`src/rtl/arm_lp_pkg.sv`:
```
// Shared definitions for the ARM-LP multi-cycle sequencer: state encodings,
// default halt opcode and the sequential PC step.
package arm_lp_pkg;

    localparam logic [2:0] STATE_IDLE      = 3'd0;
    localparam logic [2:0] STATE_FETCH     = 3'd1;
    localparam logic [2:0] STATE_DECODE    = 3'd2;
    localparam logic [2:0] STATE_EXECUTE   = 3'd3;
    localparam logic [2:0] STATE_MEMORY    = 3'd4;
    localparam logic [2:0] STATE_WRITEBACK = 3'd5;
    localparam logic [2:0] STATE_HALT      = 3'd6;
    localparam logic [2:0] STATE_ERROR     = 3'd7;

    typedef enum logic [2:0] {
        IDLE      = STATE_IDLE,
        FETCH     = STATE_FETCH,
        DECODE    = STATE_DECODE,
        EXECUTE   = STATE_EXECUTE,
        MEMORY    = STATE_MEMORY,
        WRITEBACK = STATE_WRITEBACK,
        HALT      = STATE_HALT,
        ERROR     = STATE_ERROR
    } seqState_e;

    localparam logic [31:0] HALT_OPCODE_DEFAULT = 32'hFFFF_FFFF;
    localparam int unsigned PC_INCREMENT        = 4;
    localparam int unsigned WAIT_WIDTH          = 8;

    // Controller/ALU flags captured in EXECUTE for the rest of the instruction
    typedef struct packed {
        logic memWrite;
        logic regWrite;
        logic branch;
        logic uncondBranch;
        logic zero;
    } execFlags_t;

endpackage

```
`src/rtl/mem_wait_timer.sv`:
```
// Memory wait-cycle counter shared by FETCH and MEMORY; flags the last
// permitted wait cycle before a bus timeout.
module mem_wait_timer
    import arm_lp_pkg::*;
#(
    parameter int unsigned MEM_TIMEOUT = 15
) (
    input  logic clock,
    input  logic resetN,
    input  logic clear,
    input  logic enable,
    output logic timeout_c
);

    logic [WAIT_WIDTH-1:0] waitCount;

    always_ff @(posedge clock or negedge resetN) begin
        if (!resetN) begin
            waitCount <= '0;
        end else if (clear) begin
            waitCount <= '0;
        end else if (enable) begin
            waitCount <= waitCount + WAIT_WIDTH'(1);
        end
    end

    // High on the cycle whose missing ready would be the MEM_TIMEOUT-th miss
    assign timeout_c = (waitCount == WAIT_WIDTH'(MEM_TIMEOUT - 1));

endmodule

```
`src/rtl/multicycle_sequencer.sv`:
```
// Multi-cycle FETCH/DECODE/EXECUTE/MEMORY/WRITEBACK sequencer owning the PC
// and instruction register, with ready handshakes, timeout, halt and retire count.
module multicycle_sequencer
    import arm_lp_pkg::*;
#(
    parameter int unsigned             ADDR_WIDTH   = 32,
    parameter int unsigned             INSTR_WIDTH  = 32,
    parameter logic [ADDR_WIDTH-1:0]   RESET_VECTOR = '0,
    parameter int unsigned             MEM_TIMEOUT  = 15,
    parameter logic [INSTR_WIDTH-1:0]  HALT_OPCODE  = INSTR_WIDTH'(HALT_OPCODE_DEFAULT),
    parameter int unsigned             COUNT_WIDTH  = 16
) (
    input  logic                   clock,
    input  logic                   resetN,
    input  logic                   run,
    input  logic                   instrReady,
    input  logic [INSTR_WIDTH-1:0] instrData,
    input  logic                   dataReady,
    input  logic                   memReadFlag,
    input  logic                   memWriteFlag,
    input  logic                   regWriteFlag,
    input  logic                   branchFlag,
    input  logic                   unconditionalBranchFlag,
    input  logic                   zeroFlag,
    input  logic [ADDR_WIDTH-1:0]  pcOffset,
    output logic [ADDR_WIDTH-1:0]  pcOut,
    output logic [INSTR_WIDTH-1:0] irOut,
    output logic                   instrReq,
    output logic                   dataReq,
    output logic                   dataWrite,
    output logic                   aluEnable,
    output logic                   regWriteEnable,
    output logic [2:0]             stateOut,
    output logic                   halted,
    output logic                   busError,
    output logic [COUNT_WIDTH-1:0] retiredCount
);

    seqState_e             state;
    seqState_e             stateNext;
    execFlags_t            flagsLive;
    execFlags_t            flagsReg;
    execFlags_t            flagsUse;
    logic [ADDR_WIDTH-1:0] offsetReg;
    logic [ADDR_WIDTH-1:0] offsetUse;
    logic [ADDR_WIDTH-1:0] pcNext;
    logic                  branchTaken;
    logic                  retire;
    logic                  waitClear;
    logic                  waitEnable;
    logic                  timeout_c;

    assign flagsLive = '{memWrite:     memWriteFlag,
                         regWrite:     regWriteFlag,
                         branch:       branchFlag,
                         uncondBranch: unconditionalBranchFlag,
                         zero:         zeroFlag};

    mem_wait_timer #(
        .MEM_TIMEOUT(MEM_TIMEOUT)
    ) u_waitTimer (
        .clock     (clock),
        .resetN    (resetN),
        .clear     (waitClear),
        .enable    (waitEnable),
        .timeout_c (timeout_c)
    );

    // State register
    always_ff @(posedge clock or negedge resetN) begin
        if (!resetN) begin
            state <= IDLE;
        end else begin
            state <= stateNext;
        end
    end

    // Next-state, retire and wait-timer control
    always_comb begin
        stateNext  = state;
        retire     = 1'b0;
        waitClear  = 1'b1;
        waitEnable = 1'b0;
        unique case (state)
            IDLE: begin
                if (run) stateNext = FETCH;
            end
            FETCH: begin
                waitClear  = instrReady;
                waitEnable = !instrReady;
                if (instrReady)     stateNext = DECODE;
                else if (timeout_c) stateNext = ERROR;
            end
            DECODE: begin
                stateNext = (irOut == HALT_OPCODE) ? HALT : EXECUTE;
            end
            EXECUTE: begin
                if (memReadFlag || memWriteFlag) stateNext = MEMORY;
                else if (regWriteFlag)           stateNext = WRITEBACK;
                else                             retire    = 1'b1;
            end
            MEMORY: begin
                waitClear  = dataReady;
                waitEnable = !dataReady;
                if (dataReady) begin
                    if (flagsReg.regWrite) stateNext = WRITEBACK;
                    else                   retire    = 1'b1;
                end else if (timeout_c) begin
                    stateNext = ERROR;
                end
            end
            WRITEBACK: begin
                retire = 1'b1;
            end
            HALT, ERROR: begin
                stateNext = state;
            end
        endcase
        if (retire) stateNext = run ? FETCH : IDLE;
    end

    // Flags are live in EXECUTE (the capture cycle) and held afterwards
    always_comb begin
        flagsUse    = (state == EXECUTE) ? flagsLive : flagsReg;
        offsetUse   = (state == EXECUTE) ? pcOffset : offsetReg;
        branchTaken = flagsUse.uncondBranch | (flagsUse.branch & flagsUse.zero);
        pcNext      = pcOut + (branchTaken ? (offsetUse << 2)
                                           : ADDR_WIDTH'(PC_INCREMENT));
    end

    // PC, instruction register, captured flags and retire counter
    always_ff @(posedge clock or negedge resetN) begin
        if (!resetN) begin
            pcOut        <= RESET_VECTOR;
            irOut        <= '0;
            flagsReg     <= '0;
            offsetReg    <= '0;
            retiredCount <= '0;
        end else begin
            if (state == FETCH && instrReady) irOut <= instrData;
            if (state == EXECUTE) begin
                flagsReg  <= flagsLive;
                offsetReg <= pcOffset;
            end
            if (retire) begin
                pcOut <= pcNext;
                if (retiredCount != '1) retiredCount <= retiredCount + COUNT_WIDTH'(1);
            end
        end
    end

    // Strobes registered from the next state so they track state exactly
    always_ff @(posedge clock or negedge resetN) begin
        if (!resetN) begin
            instrReq       <= 1'b0;
            dataReq        <= 1'b0;
            dataWrite      <= 1'b0;
            aluEnable      <= 1'b0;
            regWriteEnable <= 1'b0;
            halted         <= 1'b0;
            busError       <= 1'b0;
        end else begin
            instrReq       <= (stateNext == FETCH);
            dataReq        <= (stateNext == MEMORY);
            dataWrite      <= (stateNext == MEMORY) && flagsUse.memWrite;
            aluEnable      <= (stateNext == EXECUTE);
            regWriteEnable <= (stateNext == WRITEBACK);
            halted         <= (stateNext == HALT);
            busError       <= (stateNext == ERROR);
        end
    end

    assign stateOut = state;

endmodule

```
`config.mk`:
```
export PLATFORM = asap7
export DESIGN_NAME = multicycle_sequencer
export DESIGN_NICKNAME = d
export VERILOG_FILES = /design/src/rtl/arm_lp_pkg.sv /design/src/rtl/mem_wait_timer.sv /design/src/rtl/multicycle_sequencer.sv
export SDC_FILE = /design/constraint.sdc
export NUM_CORES = 1
export LEC_CHECK = 0
export ABC_AREA = 1
export CAP_MARGIN = 5
export CELL_PAD_IN_SITES_DETAIL_PLACEMENT = 1
export CELL_PAD_IN_SITES_GLOBAL_PLACEMENT = 1
export CORE_MARGIN = 1
export CORE_UTILIZATION = 36
export CORNER = WC
export CTS_CLUSTER_SIZE = 28
export DETAILED_ROUTE_END_ITERATION = 12
export DONT_BUFFER_PORTS = 1
export GPL_TIMING_DRIVEN = 0
export PLACE_DENSITY = 0.63
export SETUP_SLACK_MARGIN = 20.0
export SLEW_MARGIN = 10
export SYNTH_ARGS = -nofsm -noshare
export SYNTH_HDL_FRONTEND = slang
export SYNTH_HIERARCHICAL = 1
export SYNTH_MINIMUM_KEEP_SIZE = 0
export SYNTH_SLANG_ARGS = --single-unit
```
`constraint.sdc`:
```
# times in ps, capacitances in fF
create_clock -name clock -period 820 [get_ports clock]
set_input_delay 123 -clock clock [delete_from_list [all_inputs] [get_ports clock]]
set_output_delay 123 -clock clock [all_outputs]
set_load 1 [all_outputs]
```
## Yosys cells after proc, flatten, opt, wreduce, memory -nomap -nowiden

Index checks and enable logic that the tools add are counted.

- Register bits after elaboration: 133
- Latch bits: 0
- Bits in writable memories: 0
- ROM bits: 0
- Input bits: 75
- Output and inout port bits: 90
- Word-level logic and storage cells: 68
- Memories: 0

- $add $sub $neg: 3
- Multiply operators: 0
- Divide/modulo/power cells: 0
- $lt $le $gt $ge: 0
- Equal/unequal tests: 14
- Shifts and indexed selects: 0
- Mux-type cells: 23
- Bitwise gates (word level): 2
- Reductions and logical operators: 8

Operators with widths:

| operator | count |
|---|---|
| 32-bit adder | 1 |
| 32-bit == test (second input constant) | 1 |
| 32-bit 2-to-1 mux | 1 |
| 30-bit 2-to-1 mux | 1 |
| 3-bit 2-to-1 mux | 9 |
| 3-bit == test (second input constant) | 6 |
| 16-bit by 1-bit adder with 16-bit output (second input constant) | 1 |
| 8-bit 2-to-1 mux | 2 |
| 16-bit != test (second input constant) | 1 |
| 3-bit case mux with 5 select lines | 1 |
| 3-bit by 2-bit == test with 1-bit output (second input constant) | 3 |
| 8-bit by 1-bit adder with 8-bit output (second input constant) | 1 |
| 8-bit by 4-bit == test with 1-bit output (second input constant) | 1 |
| 3-bit by 1-bit == test with 1-bit output (second input constant) | 2 |
| 1-bit 2-to-1 mux | 5 |
| 5-bit 2-to-1 mux | 1 |
| 1-bit case mux with 2 select lines | 2 |
| 3-bit zero test | 1 |
| 1-bit case mux with 3 select lines | 1 |
| 1-bit logical AND | 2 |
| 1-bit zero test | 2 |
| 2-bit AND reduction | 1 |
| 2-bit nonzero test | 1 |
| 1-bit bitwise AND | 1 |
| 2 further kinds | 2 |

## Longest topological paths before layout

Gate-level depths: netlist of the first run.

- Word-level depth: 7
- Mapped depth: 19
- Mapped depth without buffers: 18

## Cells and area by module

The synthesis of the first run kept the hierarchy.

Modules (own cells, without submodules):

| module | times used | cells an instance | area each (sq um) | sequential area each (sq um) |
|---|---|---|---|---|
| multicycle_sequencer | 1 | 1057 | 135.521 | 46.627 |
| mem_wait_timer | 1 | 49 | 7.538 | 3.033 |

## Worst setup path after synthesis of the first run

Ideal clock, no wire load.

- Path kind: reg-to-reg
- Start point: reg state[2] (netlist: stateOut[2])
- End point: reg pcOut[18]
- Library setup time: 34.3 ps
- Arrival time: 764.0 ps
- Slack: 21.7 ps
- Stages on the path, launching flop included: 19
- Path buffers: 3
- Period minus slack after synthesis: 798.3 ps
- Cells stage by stage: DFFASRHQNx1 -> INVx3 -> NOR2x2 -> NAND2x2 -> OAI21x1 -> OAI21x1 -> BUFx3 -> BUFx6f -> BUFx3 -> AND2x2 -> FAx1 -> INVx1 -> NAND3x1 -> OAI21x1 -> NAND2x1 -> NAND2x1 -> AOI21x1 -> XOR2x2 -> AO21x2

- Longest elaborated chain between the ends: 6
- Elaborated cells on any way between the ends: 10
- Classes of those cells: add/sub: 1; eq/ne: 3; mux: 4; bitwise: 2

RTL lines:

| item | RTL line | text |
|---|---|---|
| from (decl) | multicycle_sequencer.sv:39 | `seqState_e state;` |
| from (signal assigned) | multicycle_sequencer.sv:74 | `state <= stateNext;` |
| 3-bit by 2-bit == test with 1-bit output | multicycle_sequencer.sv:84, multicycle_sequencer.sv:124, multicycle_sequencer.sv:125 |  |
| 5-bit 2-to-1 mux | -- |  |
| 1-bit bitwise AND | multicycle_sequencer.sv:126 | `branchTaken = flagsUse.uncondBranch \| (flagsUse.branch & flagsUse.zero);` |
| 1-bit bitwise OR | multicycle_sequencer.sv:126 |  |
| 32-bit 2-to-1 mux | multicycle_sequencer.sv:127 | `pcNext = pcOut + (branchTaken ? (offsetUse << 2)` |
| 32-bit adder | multicycle_sequencer.sv:127 |  |
| to (signal assigned) | multicycle_sequencer.sv:146 | `pcOut <= pcNext;` |
| to (decl) | multicycle_sequencer.sv:26 | `output logic [ADDR_WIDTH-1:0] pcOut,` |

Parallel ways exist; a longest one is shown, timed or not.
A chain may end at the register's enable or synchronous reset.

## Final worst setup path of the first run

- Start point: reg state[2] (netlist: stateOut[2])
- End point: reg pcOut[27]

- Elaborated cells on any way between the ends: 10
- Classes of those cells: add/sub: 1; eq/ne: 3; mux: 4; bitwise: 2

RTL lines:

| item | RTL line | text |
|---|---|---|
| 3-bit by 2-bit == test with 1-bit output | multicycle_sequencer.sv:125 | `offsetUse = (state == EXECUTE) ? pcOffset : offsetReg;` |
| 30-bit 2-to-1 mux | -- |  |
| net offsetUse[15] | multicycle_sequencer.sv:45 | `logic [ADDR_WIDTH-1:0] offsetUse;` |
| 32-bit 2-to-1 mux | multicycle_sequencer.sv:127 |  |
| 32-bit adder | multicycle_sequencer.sv:127 |  |

The timed path passes the listed nets, and every way through them passes these cells.

==> out/results.ini, run 1 <==
[sta]
timing.final.ws_setup_ps=42.2
rsz0062_at_grt=true
finalSetupViolCount=0
fin_skew_ps=16.4
max_freq_mhz=1290
max_slew_margin_pct=67.0
hold_viol_final=0
post-route-period-util_pct=94.9
min_period_ps=778
whs_ps=7.49
max_slew.worst_pin.slew_ps=106
maxSlewViolCount=0

[placed_design]
hpwl_um=2880
placed_area_um2=153
dp_slack_ps=-91.3
place.port_buffers=0
gp_congestion=0.578

[clock_network]
clockBufferDepth=2
h-tree-depth=4
clock_sinks=131
root_buffer=BUFx4
clkSlewWorstSetupHoldPaths_ps=24
cts_buffers=17
insertion_delay_ps=135
cts_tree=built

[routing]
wl_m4_um=297
via_per_inst=6.76
wl_m2_um=1490
first_pass_iters=3
drc_errors=0
post_drt_wl_per_cell_um=2.47
drtIter0Drc=170
wl_m3_um=1830
final_antenna_net_count=0
num_vias=10115
wl_um=3700

[yosys]
synth.distinct_cells=46
yosys-top-cells-area=DFFASRHQNx1 35%, NAND2x1 9.8%, OAI21x1 8.7%
syn_area_per_cell_um2=0.129
synthDominantCellAreaShare_pct=34.7
synth_area_um2=143
synth_flop_cell=DFFASRHQNx1
ys_seq_area_share_pct=34.7
yosysTopAreaCell=DFFASRHQNx1
synth_seq_cells=131
ys_warn_count=33
synthArstFlopShare_pct=100
syn_inst=1106

[grt]
track_usage_pct=9.46
grt_max_degree=132
grt_first_pass_wirelength_um=5600
grt_pass1_vias=9749
overflow=0

[cells_and_area]
fin_util_pct=42.7
final_common_cell=INVx1
design_area_um2=167
nNetsFinal=1413
final_cell_mix=177 x INVx1, 153 x NAND2x1, 131 x DFFASRHQNx1, 131 x TIEHIx1, 107 x OAI21x1
drive_above_1_share_pct=25.2
n_antenna_cell=0
syn_to_final_growth_pct=16.8

[worst_setup_path]
path_max_fanout=10
worst-endpoint-arrival_ps=866
cp-end-kind=register
cp.required_ps=909
cp-start-kind=register
path_class=reg2reg

[pwr]
p_comb_share_pct=66.2
p_int_uw=654
cellLeakagePower_nw=1620
power_density_mw_per_mm2=7690
p_switching_uw=630
seq_power_share_pct=21.3
p_sw_share_pct=49.0
ir_drop_uv=2190
p_clk_share_pct=12.5

[die]
io_pins=165
die_x_um=21.9
fp-row-count=73
core_um2=392
start_util_pct=36.5
die_y_um=21.9
dieArea_um2=481

[flow_run]
maxCapViolCount=0

[hold_path]
hold_class=in2reg

[status]
outcome=finished clean

-- stage by stage --
stage	TNS, ps	total power, mW	cells
2_1_floorplan	0	0.969	1236
3_3_place_gp	-721	1.07	1382
3_5_place_dp	-723	1.08	1382
4_1_cts	0	1.27	1472
5_1_grt	0	1.35	1496
6_report	0	1.29	1496
-- kinds of logic (layout without fill, tap and decap cells) --
| logic type | after synthesis | count (layout) | synth area share [%] |
|---|---|---|---|
| compound gates | 284 | 284 | 22.0 |
| buf+inv | 247 | 361 | 9.56 |
| flops | 131 | 131 | 34.7 |
| simple gates | 402 | 402 | 29.3 |
| xor+xnor | 36 | 36 | 4.07 |
| fa+ha+maj | 3 | 3 | 0.326 |
| other cells | 3 | 133 | 0.0917 |
-- flip-flops by register name (all words and copies together), names as in the netlist, 3 cells and up --
| signal | cells |
|---|---|
| offsetReg | 30 |
| u_waitTimer/waitCount | 8 |
| stateOut | 3 |
| irOut | 32 |
| pcOut | 30 |
| flagsReg | 5 |
| retiredCount | 16 |
-- critical path: stages (launching register included) --
cell and delay, ps:
DFFASRHQNx1 106, BUFx3 44, NAND2x2 40, NOR2x2 33
BUFx3 45, BUFx4f 44, AO21x1 40, BUFx3 34
NAND2x1 28, NAND2x1 25, NAND2x1 34, NOR2x1 39
NAND2x1 45, NOR2x1 29, AND2x2 37, NAND2x1 21
NAND2x1 22, XOR2x2 45, OAI21x1 18
-- timing repair --
item | in CTS | in global routing
setup endpoints to repair | 18 | 17
setup buffers | 17 | 17
pin swaps | 11 | 20
hold buffers | 41 | 5
hold endpoints to repair | 171 | 38
-- synthesized netlist by cell type, types with 2 or more instances --
cell type	number
OR4x1	2
INVx3	2
NOR3x1	19
DFFASRHQNx1	131
AND2x2	19
AOI211x1	2
NAND3x1	33
BUFx6f	6
AO21x1	39
AND3x1	28
NAND3x2	4
NOR2x1	84
BUFx2	24
NOR2x2	8
INVx2	21
BUFx3	10
MAJx2	2
INVx1	177
TIEHIx1	2
XOR2x1	2
OAI21x1	107
AOI21x1	77
AND4x1	5
AO21x2	3
NAND2x1	160
OR3x1	9
BUFx4f	3
OA21x2	50
NAND2x2	20
AND5x1	8
BUFx12f	2
XOR2x2	33
-- metal layers --
| layer | up-vias | share of wire [%] | GRT usage (%) |
|---|---|---|---|
| M1 | 3827 | - | - |
| M2 | 5783 | 40 | 20.9 |
| M3 | 413 | 49 | 19.3 |
| M4 | 92 | 8.0 | 3.90 |
| M5 | 0 | 2.3 | 2.01 |
| M6 | 0 | 0 | 0 |
| M7 | - | 0 | 0 |
-- area by class of cell --
type,count,area (µm²)
plain buffers,45,4.81
clock buffers,22,4.33
clock inverters,10,1.47
fillers,2533,225
inverters,202,9.32
multi-input cells,725,80.4
flip-flops and latches,131,49.7
well taps,146,4.26
tie cells,133,5.82
repair buffers,82,7.12
-- worst paths after layout --
path                                  to  slack (ps)  depth (start not counted)     startpoint
max                            pcOut[27]          42                         18    stateOut[2]
min                         offsetReg[5]           7                          2    pcOffset[5]
max reg2reg                    pcOut[27]          42                         18    stateOut[2]
min reg2reg                offsetReg[22]          85                          1  offsetReg[22]
max in group asynchronous  offsetReg[13]         597                          4         resetN
min in group asynchronous      pcOut[31]          17                          2         resetN
-- power groups by stage --
stage          Clock, mW  Sequential [mW]  Combinational (mW)
2_1_floorplan          0            0.272               0.697
3_3_place_gp           0            0.277               0.796
3_5_place_dp           0            0.278               0.800
4_1_cts            0.164            0.274               0.831
5_1_grt            0.169            0.278               0.899
6_report           0.161            0.274               0.851
No activity file was read; power rests on OpenSTA's default activity.
==> run 2, diff against run 1 <==
- PLACE_DENSITY: 0.63 -> 0.66
==> out/results.ini, run 2 (synthesized netlist as in run 1, its figures left out) <==
[sta]
timing.final.ws_setup_ps=38.2  ; was 42.2 ps
setup-tns-final_ps=0  ; unchanged
rsz0062_at_grt=true  ; unchanged
max_slew_margin_pct=52.3  ; was 67.0%
post-route-period-util_pct=95.3  ; was 94.9%
whs_ps=9.00  ; was 7.49 ps
max_slew.worst_pin.slew_ps=153  ; was 106 ps
maxSlewViolCount=0  ; unchanged
fin_skew_ps=7.69  ; was 16.4 ps
hold_viol_final=0  ; unchanged
finalSetupViolCount=0  ; unchanged
min_period_ps=782  ; was 778 ps
max_freq_mhz=1280  ; was 1290 MHz

[routing]
drtIter0Drc=93  ; was 170
wl_um=3650  ; was 3700 µm
final_antenna_net_count=0  ; unchanged
first_pass_iters=4  ; was 3
num_vias=10274  ; was 10.1k
post_drt_wl_per_cell_um=2.46  ; was 2.47 µm
drc_errors=0  ; unchanged
via_per_inst=6.92  ; was 6.76

[cells_and_area]
largest_reg_flops=32  ; unchanged
fin_util_pct=42.3  ; was 42.7%
final_cell_mix=177 x INVx1, 151 x NAND2x1, 131 x DFFASRHQNx1, 131 x TIEHIx1, 107 x OAI21x1  ; was 177 x INVx1, 153 x NAND2x1, 131 x DFFASRHQNx1, 131 x TIEHIx1, 107 x OAI21x1
final_common_cell=INVx1  ; unchanged
syn_to_final_growth_pct=15.9  ; was 16.8%
nNetsFinal=1402  ; was 1413
largest-register=irOut  ; unchanged
n_antenna_cell=0  ; unchanged
top_regs=irOut (32), offsetReg (30), pcOut (30)  ; unchanged
drive_above_1_share_pct=24.9  ; was 25.2%
layout.cells.non_filler=1485  ; was 1496
design_area_um2=166  ; was 167 µm²

[die]
die_x_um=21.9  ; unchanged
fp-row-count=73  ; unchanged
io_pins=165  ; unchanged
start_util_pct=36.5  ; unchanged
die_y_um=21.9  ; unchanged
core_um2=392  ; unchanged
dieArea_um2=481  ; unchanged

[hold_path]
hold_class=in2reg  ; unchanged

[worst_setup_path]
path_max_fanout=8  ; was 10
cp_slowest_stage_delay_ps=106  ; about the same
cp.required_ps=915  ; was 909 ps
path_class=reg2reg  ; unchanged
cp-end-kind=register  ; unchanged
cp-start-kind=register  ; unchanged
worst-endpoint-arrival_ps=877  ; was 866 ps
cp_cell_sequence=INVx3 > NOR2x2 > NAND2x2 > BUFx2 > OAI21x1 > AOI21x1 > BUFx6f > BUFx2 > OAI21x1 > NAND2x1 > NOR2x1 > NAND2x1 > INVx1 > NAND2x1 > INVx1 > AOI21x1 > XOR2x2 > AO21x2  ; was BUFx3 > NAND2x2 > NOR2x2 > BUFx3 > BUFx4f > AO21x1 > BUFx3 > NAND2x1 > NAND2x1 > NAND2x1 > NOR2x1 > NAND2x1 > NOR2x1 > AND2x2 > NAND2x1 > NAND2x1 > XOR2x2 > OAI21x1
critPathSlowestCell=DFFASRHQNx1  ; unchanged
timing.critical_path.mode_cell=NAND2x1  ; unchanged

[clock_network]
clkSlewWorstSetupHoldPaths_ps=24  ; about the same
clock_sinks=131  ; unchanged
h-tree-depth=4  ; unchanged
insertion_delay_ps=127  ; was 135 ps
cts_buffers=17  ; unchanged
root_buffer=BUFx4  ; unchanged
cts_tree=built  ; unchanged
clockBufferDepth=2  ; unchanged

[grt]
grt_first_pass_wirelength_um=5480  ; was 5600 µm
grt_max_degree=132  ; unchanged
grt_pass1_vias=9824  ; was 9749
track_usage_pct=9.23  ; was 9.46%
overflow=0  ; unchanged

[flow_run]
maxCapViolCount=0  ; unchanged

[pwr]
fin_total_pwr_mw=1.28  ; was 1.29 mW
ir_drop_uv=2100  ; was 2190 µV
power_density_mw_per_mm2=7690  ; about the same
cellLeakagePower_nw=1590  ; was 1620 nW

[placed_design]
dp.cells=1382  ; unchanged
gp_congestion=0.571  ; was 0.578
dp_slack_ps=-103  ; was -91.3 ps
place.port_buffers=0  ; unchanged
hpwl_um=2860  ; was 2880 µm
placed_area_um2=153  ; unchanged

[status]
outcome=finished clean  ; unchanged

run 2: changes by cell type in the layout (fill, tap and decap cells not counted), moves of 2 or more:
cell | before | now
NAND2x2 | 27 | 29
NOR2x1 | 80 | 77
INVx6 | 3 | 0
BUFx2 | 90 | 87
NAND2x1 | 153 | 151
BUFx3 | 15 | 12
NOR2x2 | 12 | 15
BUFx6f | 11 | 9
run 2: final cells by class:
cell class | instances | area [µm²]
inverters | 202 | 9.30
clock inverters | 9 | 1.01
repair buffers | 71 | 6.14
fillers | 2506 | 226
tie cells | 133 | 5.82
clock buffers | 23 | 4.40
flip-flops and latches | 131 | 49.7
multi-input cells | 725 | 80.5
plain buffers | 45 | 4.68
well taps | 146 | 4.26
run 2: what timing repair did:
item / 4_1_cts / 5_1_grt
endpoints found under the setup margin: 21 / 18
endpoints found under the hold margin: 167 / 16
hold buffers: 37 / 4
pin swaps: 11 / 16
setup buffers: 15 / 13
run 2: path summary, 6_finish.rpt:
kind                                    start             to  slack, ps  cells past startpoint
min in group asynchronous              resetN      irOut[14]         20                      2
worst max register to register    stateOut[2]      pcOut[18]         38                     18
worst min register to register  offsetReg[22]  offsetReg[22]         86                      1
max in group asynchronous              resetN  offsetReg[12]        668                      3
worst max-delay path              stateOut[2]      pcOut[18]         38                     18
worst min-delay path              pcOffset[6]   offsetReg[6]          9                      2
run 2: metal layers:
layer / track usage (%) / vias to the layer above / routed length, µm
M1: - / 3806 / -
M2: 20.1 / 5895 / 1430
M3: 19.0 / 486 / 1810
M4: 3.54 / 87 / 309
M5: 2.30 / 0 / 99
M6: 0 / 0 / 0
M7: 0 / - / 0
run 2: where the power goes:
group          total [mW]  leakage, nW  internal (mW)  switching (mW)
sequential          0.273          313          0.231          0.0409
combinational       0.847         1180          0.325           0.521
clock               0.157          103         0.0909          0.0655
run 2: worst max-delay path, delay by kind of cell (launching register included):
family	cells	cell delay [ps]
AND/OR/NAND/NOR	6	223
XOR/XNOR	1	38
AO/OA/AOI/OAI	5	143
buffers and inverters	6	229
flip-flops	1	106
==> run 3, diff against run 2 <==
==> constraint.sdc (replaced) <==
# times in ps, capacitances in fF
create_clock -name clock -period 820 [get_ports clock]
set_input_delay 0 -clock clock [delete_from_list [all_inputs] [get_ports clock]]
set_output_delay 0 -clock clock [all_outputs]
set_load 1 [all_outputs]
==> out/results.ini, run 3 (synthesized netlist as in run 1, its figures left out) <==
[cells_and_area]
layout.cells.non_filler=1796  ; was 1485
nNetsFinal=1713  ; was 1402
final_common_cell=BUFx2  ; was INVx1
n_antenna_cell=0  ; unchanged
largest-register=irOut  ; unchanged
drive_above_1_share_pct=39.0  ; was 24.9%
final_cell_mix=393 x BUFx2, 177 x INVx1, 153 x NAND2x1  ; was 177 x INVx1, 151 x NAND2x1, 131 x DFFASRHQNx1, 131 x TIEHIx1, 107 x OAI21x1
fillers=2761  ; was 2506
design_area_um2=189  ; was 166 µm²
largest_reg_flops=32  ; unchanged
top_regs=irOut (32), offsetReg (30), pcOut (30)  ; unchanged
syn_to_final_growth_pct=31.9  ; was 15.9%
fin_util_pct=48.2  ; was 42.3%

[pwr]
p_switching_uw=667  ; was 628 µW
seq_power_share_pct=19.8  ; was 21.4%
p_comb_share_pct=69.0  ; was 66.4%
p_sw_share_pct=47.7  ; was 49.2%
cellLeakagePower_nw=1920  ; was 1590 nW
ir_drop_uv=2140  ; was 2100 µV
power_density_mw_per_mm2=7400  ; was 7690 mW/mm²
p_clk_share_pct=11.2  ; was 12.3%
p_int_uw=728  ; was 647 µW

[sta]
fin_skew_ps=8.03  ; was 7.69 ps
hold_viol_final=0  ; unchanged
rsz0062_at_grt=true  ; unchanged
max_slew.worst_pin.slew_ps=147  ; was 153 ps
maxSlewViolCount=0  ; unchanged
post-route-period-util_pct=94.9  ; was 95.3%
max_freq_mhz=1290  ; was 1280 MHz
finalSetupViolCount=0  ; unchanged
max_slew_margin_pct=53.9  ; was 52.3%
min_period_ps=778  ; was 782 ps

[routing]
drtIter0Drc=160  ; was 93
num_vias=11871  ; was 10.3k
first_pass_iters=4  ; unchanged
final_antenna_net_count=0  ; unchanged
post_drt_wl_per_cell_um=2.35  ; was 2.46 µm
via_per_inst=6.61  ; was 6.92
wl_um=4220  ; was 3650 µm
drc_errors=0  ; unchanged

[worst_setup_path]
path_class=reg2reg  ; unchanged
timing.critical_path.mode_cell=OAI21x1  ; was NAND2x1
cp_cell_sequence=BUFx3 > NAND2x2 > NOR2x2 > BUFx6f > BUFx6f > NOR2x1 > AO21x1 > BUFx2 > AND2x2 > FAx1 > INVx1 > NAND3x1 > OAI21x1 > AOI21x1 > OAI21x1 > AOI21x1 > XNOR2x1 > OAI21x1  ; was INVx3 > NOR2x2 > NAND2x2 > BUFx2 > OAI21x1 > AOI21x1 > BUFx6f > BUFx2 > OAI21x1 > NAND2x1 > NOR2x1 > NAND2x1 > INVx1 > NAND2x1 > INVx1 > AOI21x1 > XOR2x2 > AO21x2
critPathSlowestCell=DFFASRHQNx1  ; unchanged
cp_slowest_stage_delay_ps=107  ; was 106 ps
path_max_fanout=10  ; was 8
cp-start-kind=register  ; unchanged
cp-end-kind=register  ; unchanged
worst-endpoint-arrival_ps=868  ; was 877 ps
crit_family=compound AO/OA/AOI/OAI gates  ; was buffers and inverters
critical_path_buf_inv_count=5  ; was 6
cp.required_ps=910  ; was 915 ps

[grt]
track_usage_pct=10.4  ; was 9.23%
grt_max_degree=132  ; unchanged
grt_first_pass_wirelength_um=6230  ; was 5480 µm
overflow=0  ; unchanged
grt_pass1_vias=11291  ; was 9824

[die]
start_util_pct=36.5  ; unchanged
core_um2=392  ; unchanged
die_y_um=21.9  ; unchanged
io_pins=165  ; unchanged
dieArea_um2=481  ; unchanged
die_x_um=21.9  ; unchanged
fp-row-count=73  ; unchanged

[clock_network]
h-tree-depth=4  ; unchanged
cts_buffers=17  ; unchanged
clockBufferDepth=2  ; unchanged
clock_sinks=131  ; unchanged
clkSlewWorstSetupHoldPaths_ps=24  ; about the same
root_buffer=BUFx4  ; unchanged
insertion_delay_ps=127  ; about the same
cts_tree=built  ; unchanged

[placed_design]
place.port_buffers=0  ; unchanged
hpwl_um=2860  ; unchanged
placed_area_um2=153  ; unchanged
dp.cells=1382  ; unchanged
gp_congestion=0.571  ; unchanged

[flow_run]
maxCapViolCount=0  ; unchanged

[status]
outcome=finished clean  ; unchanged

[hold_path]
hold_class=in2reg  ; unchanged

-- run 3: tightest hold or removal path: cells and delay by family --
family / cells / cell delay [ps]
AND/OR/NAND/NOR: 1 / 19
buffers and inverters: 5 / 120
AO/OA/AOI/OAI: 1 / 20
-- run 3: power by group through the flow --
stage | Clock, mW | Combinational (mW) | Sequential [mW]
after floorplan | 0 | 0.697 | 0.272
after global placement | 0 | 0.795 | 0.277
after detailed placement | 0 | 0.799 | 0.278
after CTS | 0.159 | 0.914 | 0.273
after global routing | 0.164 | 1.01 | 0.279
final | 0.157 | 0.963 | 0.276
-- run 3: worst paths after layout --
kind,startpoint,to,slack [ps],cells past startpoint
max,stateOut[2],pcOut[20],42,18
min,memWriteFlag,flagsReg[4],9,7
max reg2reg,stateOut[2],pcOut[20],42,18
min reg2reg,retiredCount[14],retiredCount[14],90,1
max in group asynchronous,resetN,offsetReg[12],664,8
min in group asynchronous,resetN,irOut[19],23,7
-- run 3: metal layers --
metal  global-route usage, %  routed length (µm)  vias up
M2                      22.5                1580     6734
M4                      3.59                 363       95
M3                      22.3                2190      614
M6                         0                   0        0
M5                      2.14                  87        0
M7                         0                   0        -
M1                         -                   -     4428
-- run 3: final cells by class --
| cell class | count | area [µm²] | share of cell area, % |
|---|---|---|---|
| buffer | 45 | 4.65 | 2.46 |
| clock buffer | 23 | 4.40 | 2.33 |
| clock inverter | 9 | 1.01 | 0.533 |
| inverter | 202 | 9.30 | 4.93 |
| multi-input combinational | 725 | 80.5 | 42.7 |
| sequential | 131 | 49.7 | 26.3 |
| tap | 146 | 4.26 | 2.26 |
| tie | 133 | 5.82 | 3.08 |
| timing repair buffer | 382 | 29.1 | 15.4 |
-- run 3: repair_timing --
item / in CTS / in global routing
setup buffers: 15 / 20
hold endpoints to repair: 228 / 54
endpoints found under the setup margin: 21 / 19
pin swaps: 11 / 23
hold buffers: 288 / 57
-- run 3: stage by stage --
| step | setup TNS, ps | power (mW) | hold slack [ps] | worst slack, ps |
|---|---|---|---|---|
| 3_5_place_dp | -867 | 1.08 | -24.1 | -103 |
| 4_1_cts | 0 | 1.35 | -73.8 | 22.0 |
| 2_1_floorplan | 0 | 0.969 | -28.2 | 21.7 |
| 3_3_place_gp | -827 | 1.07 | -24.7 | -100 |
| 6_report | 0 | 1.40 | 9.07 | 42.0 |
| 5_1_grt | 0 | 1.45 | 2.92 | 10.9 |
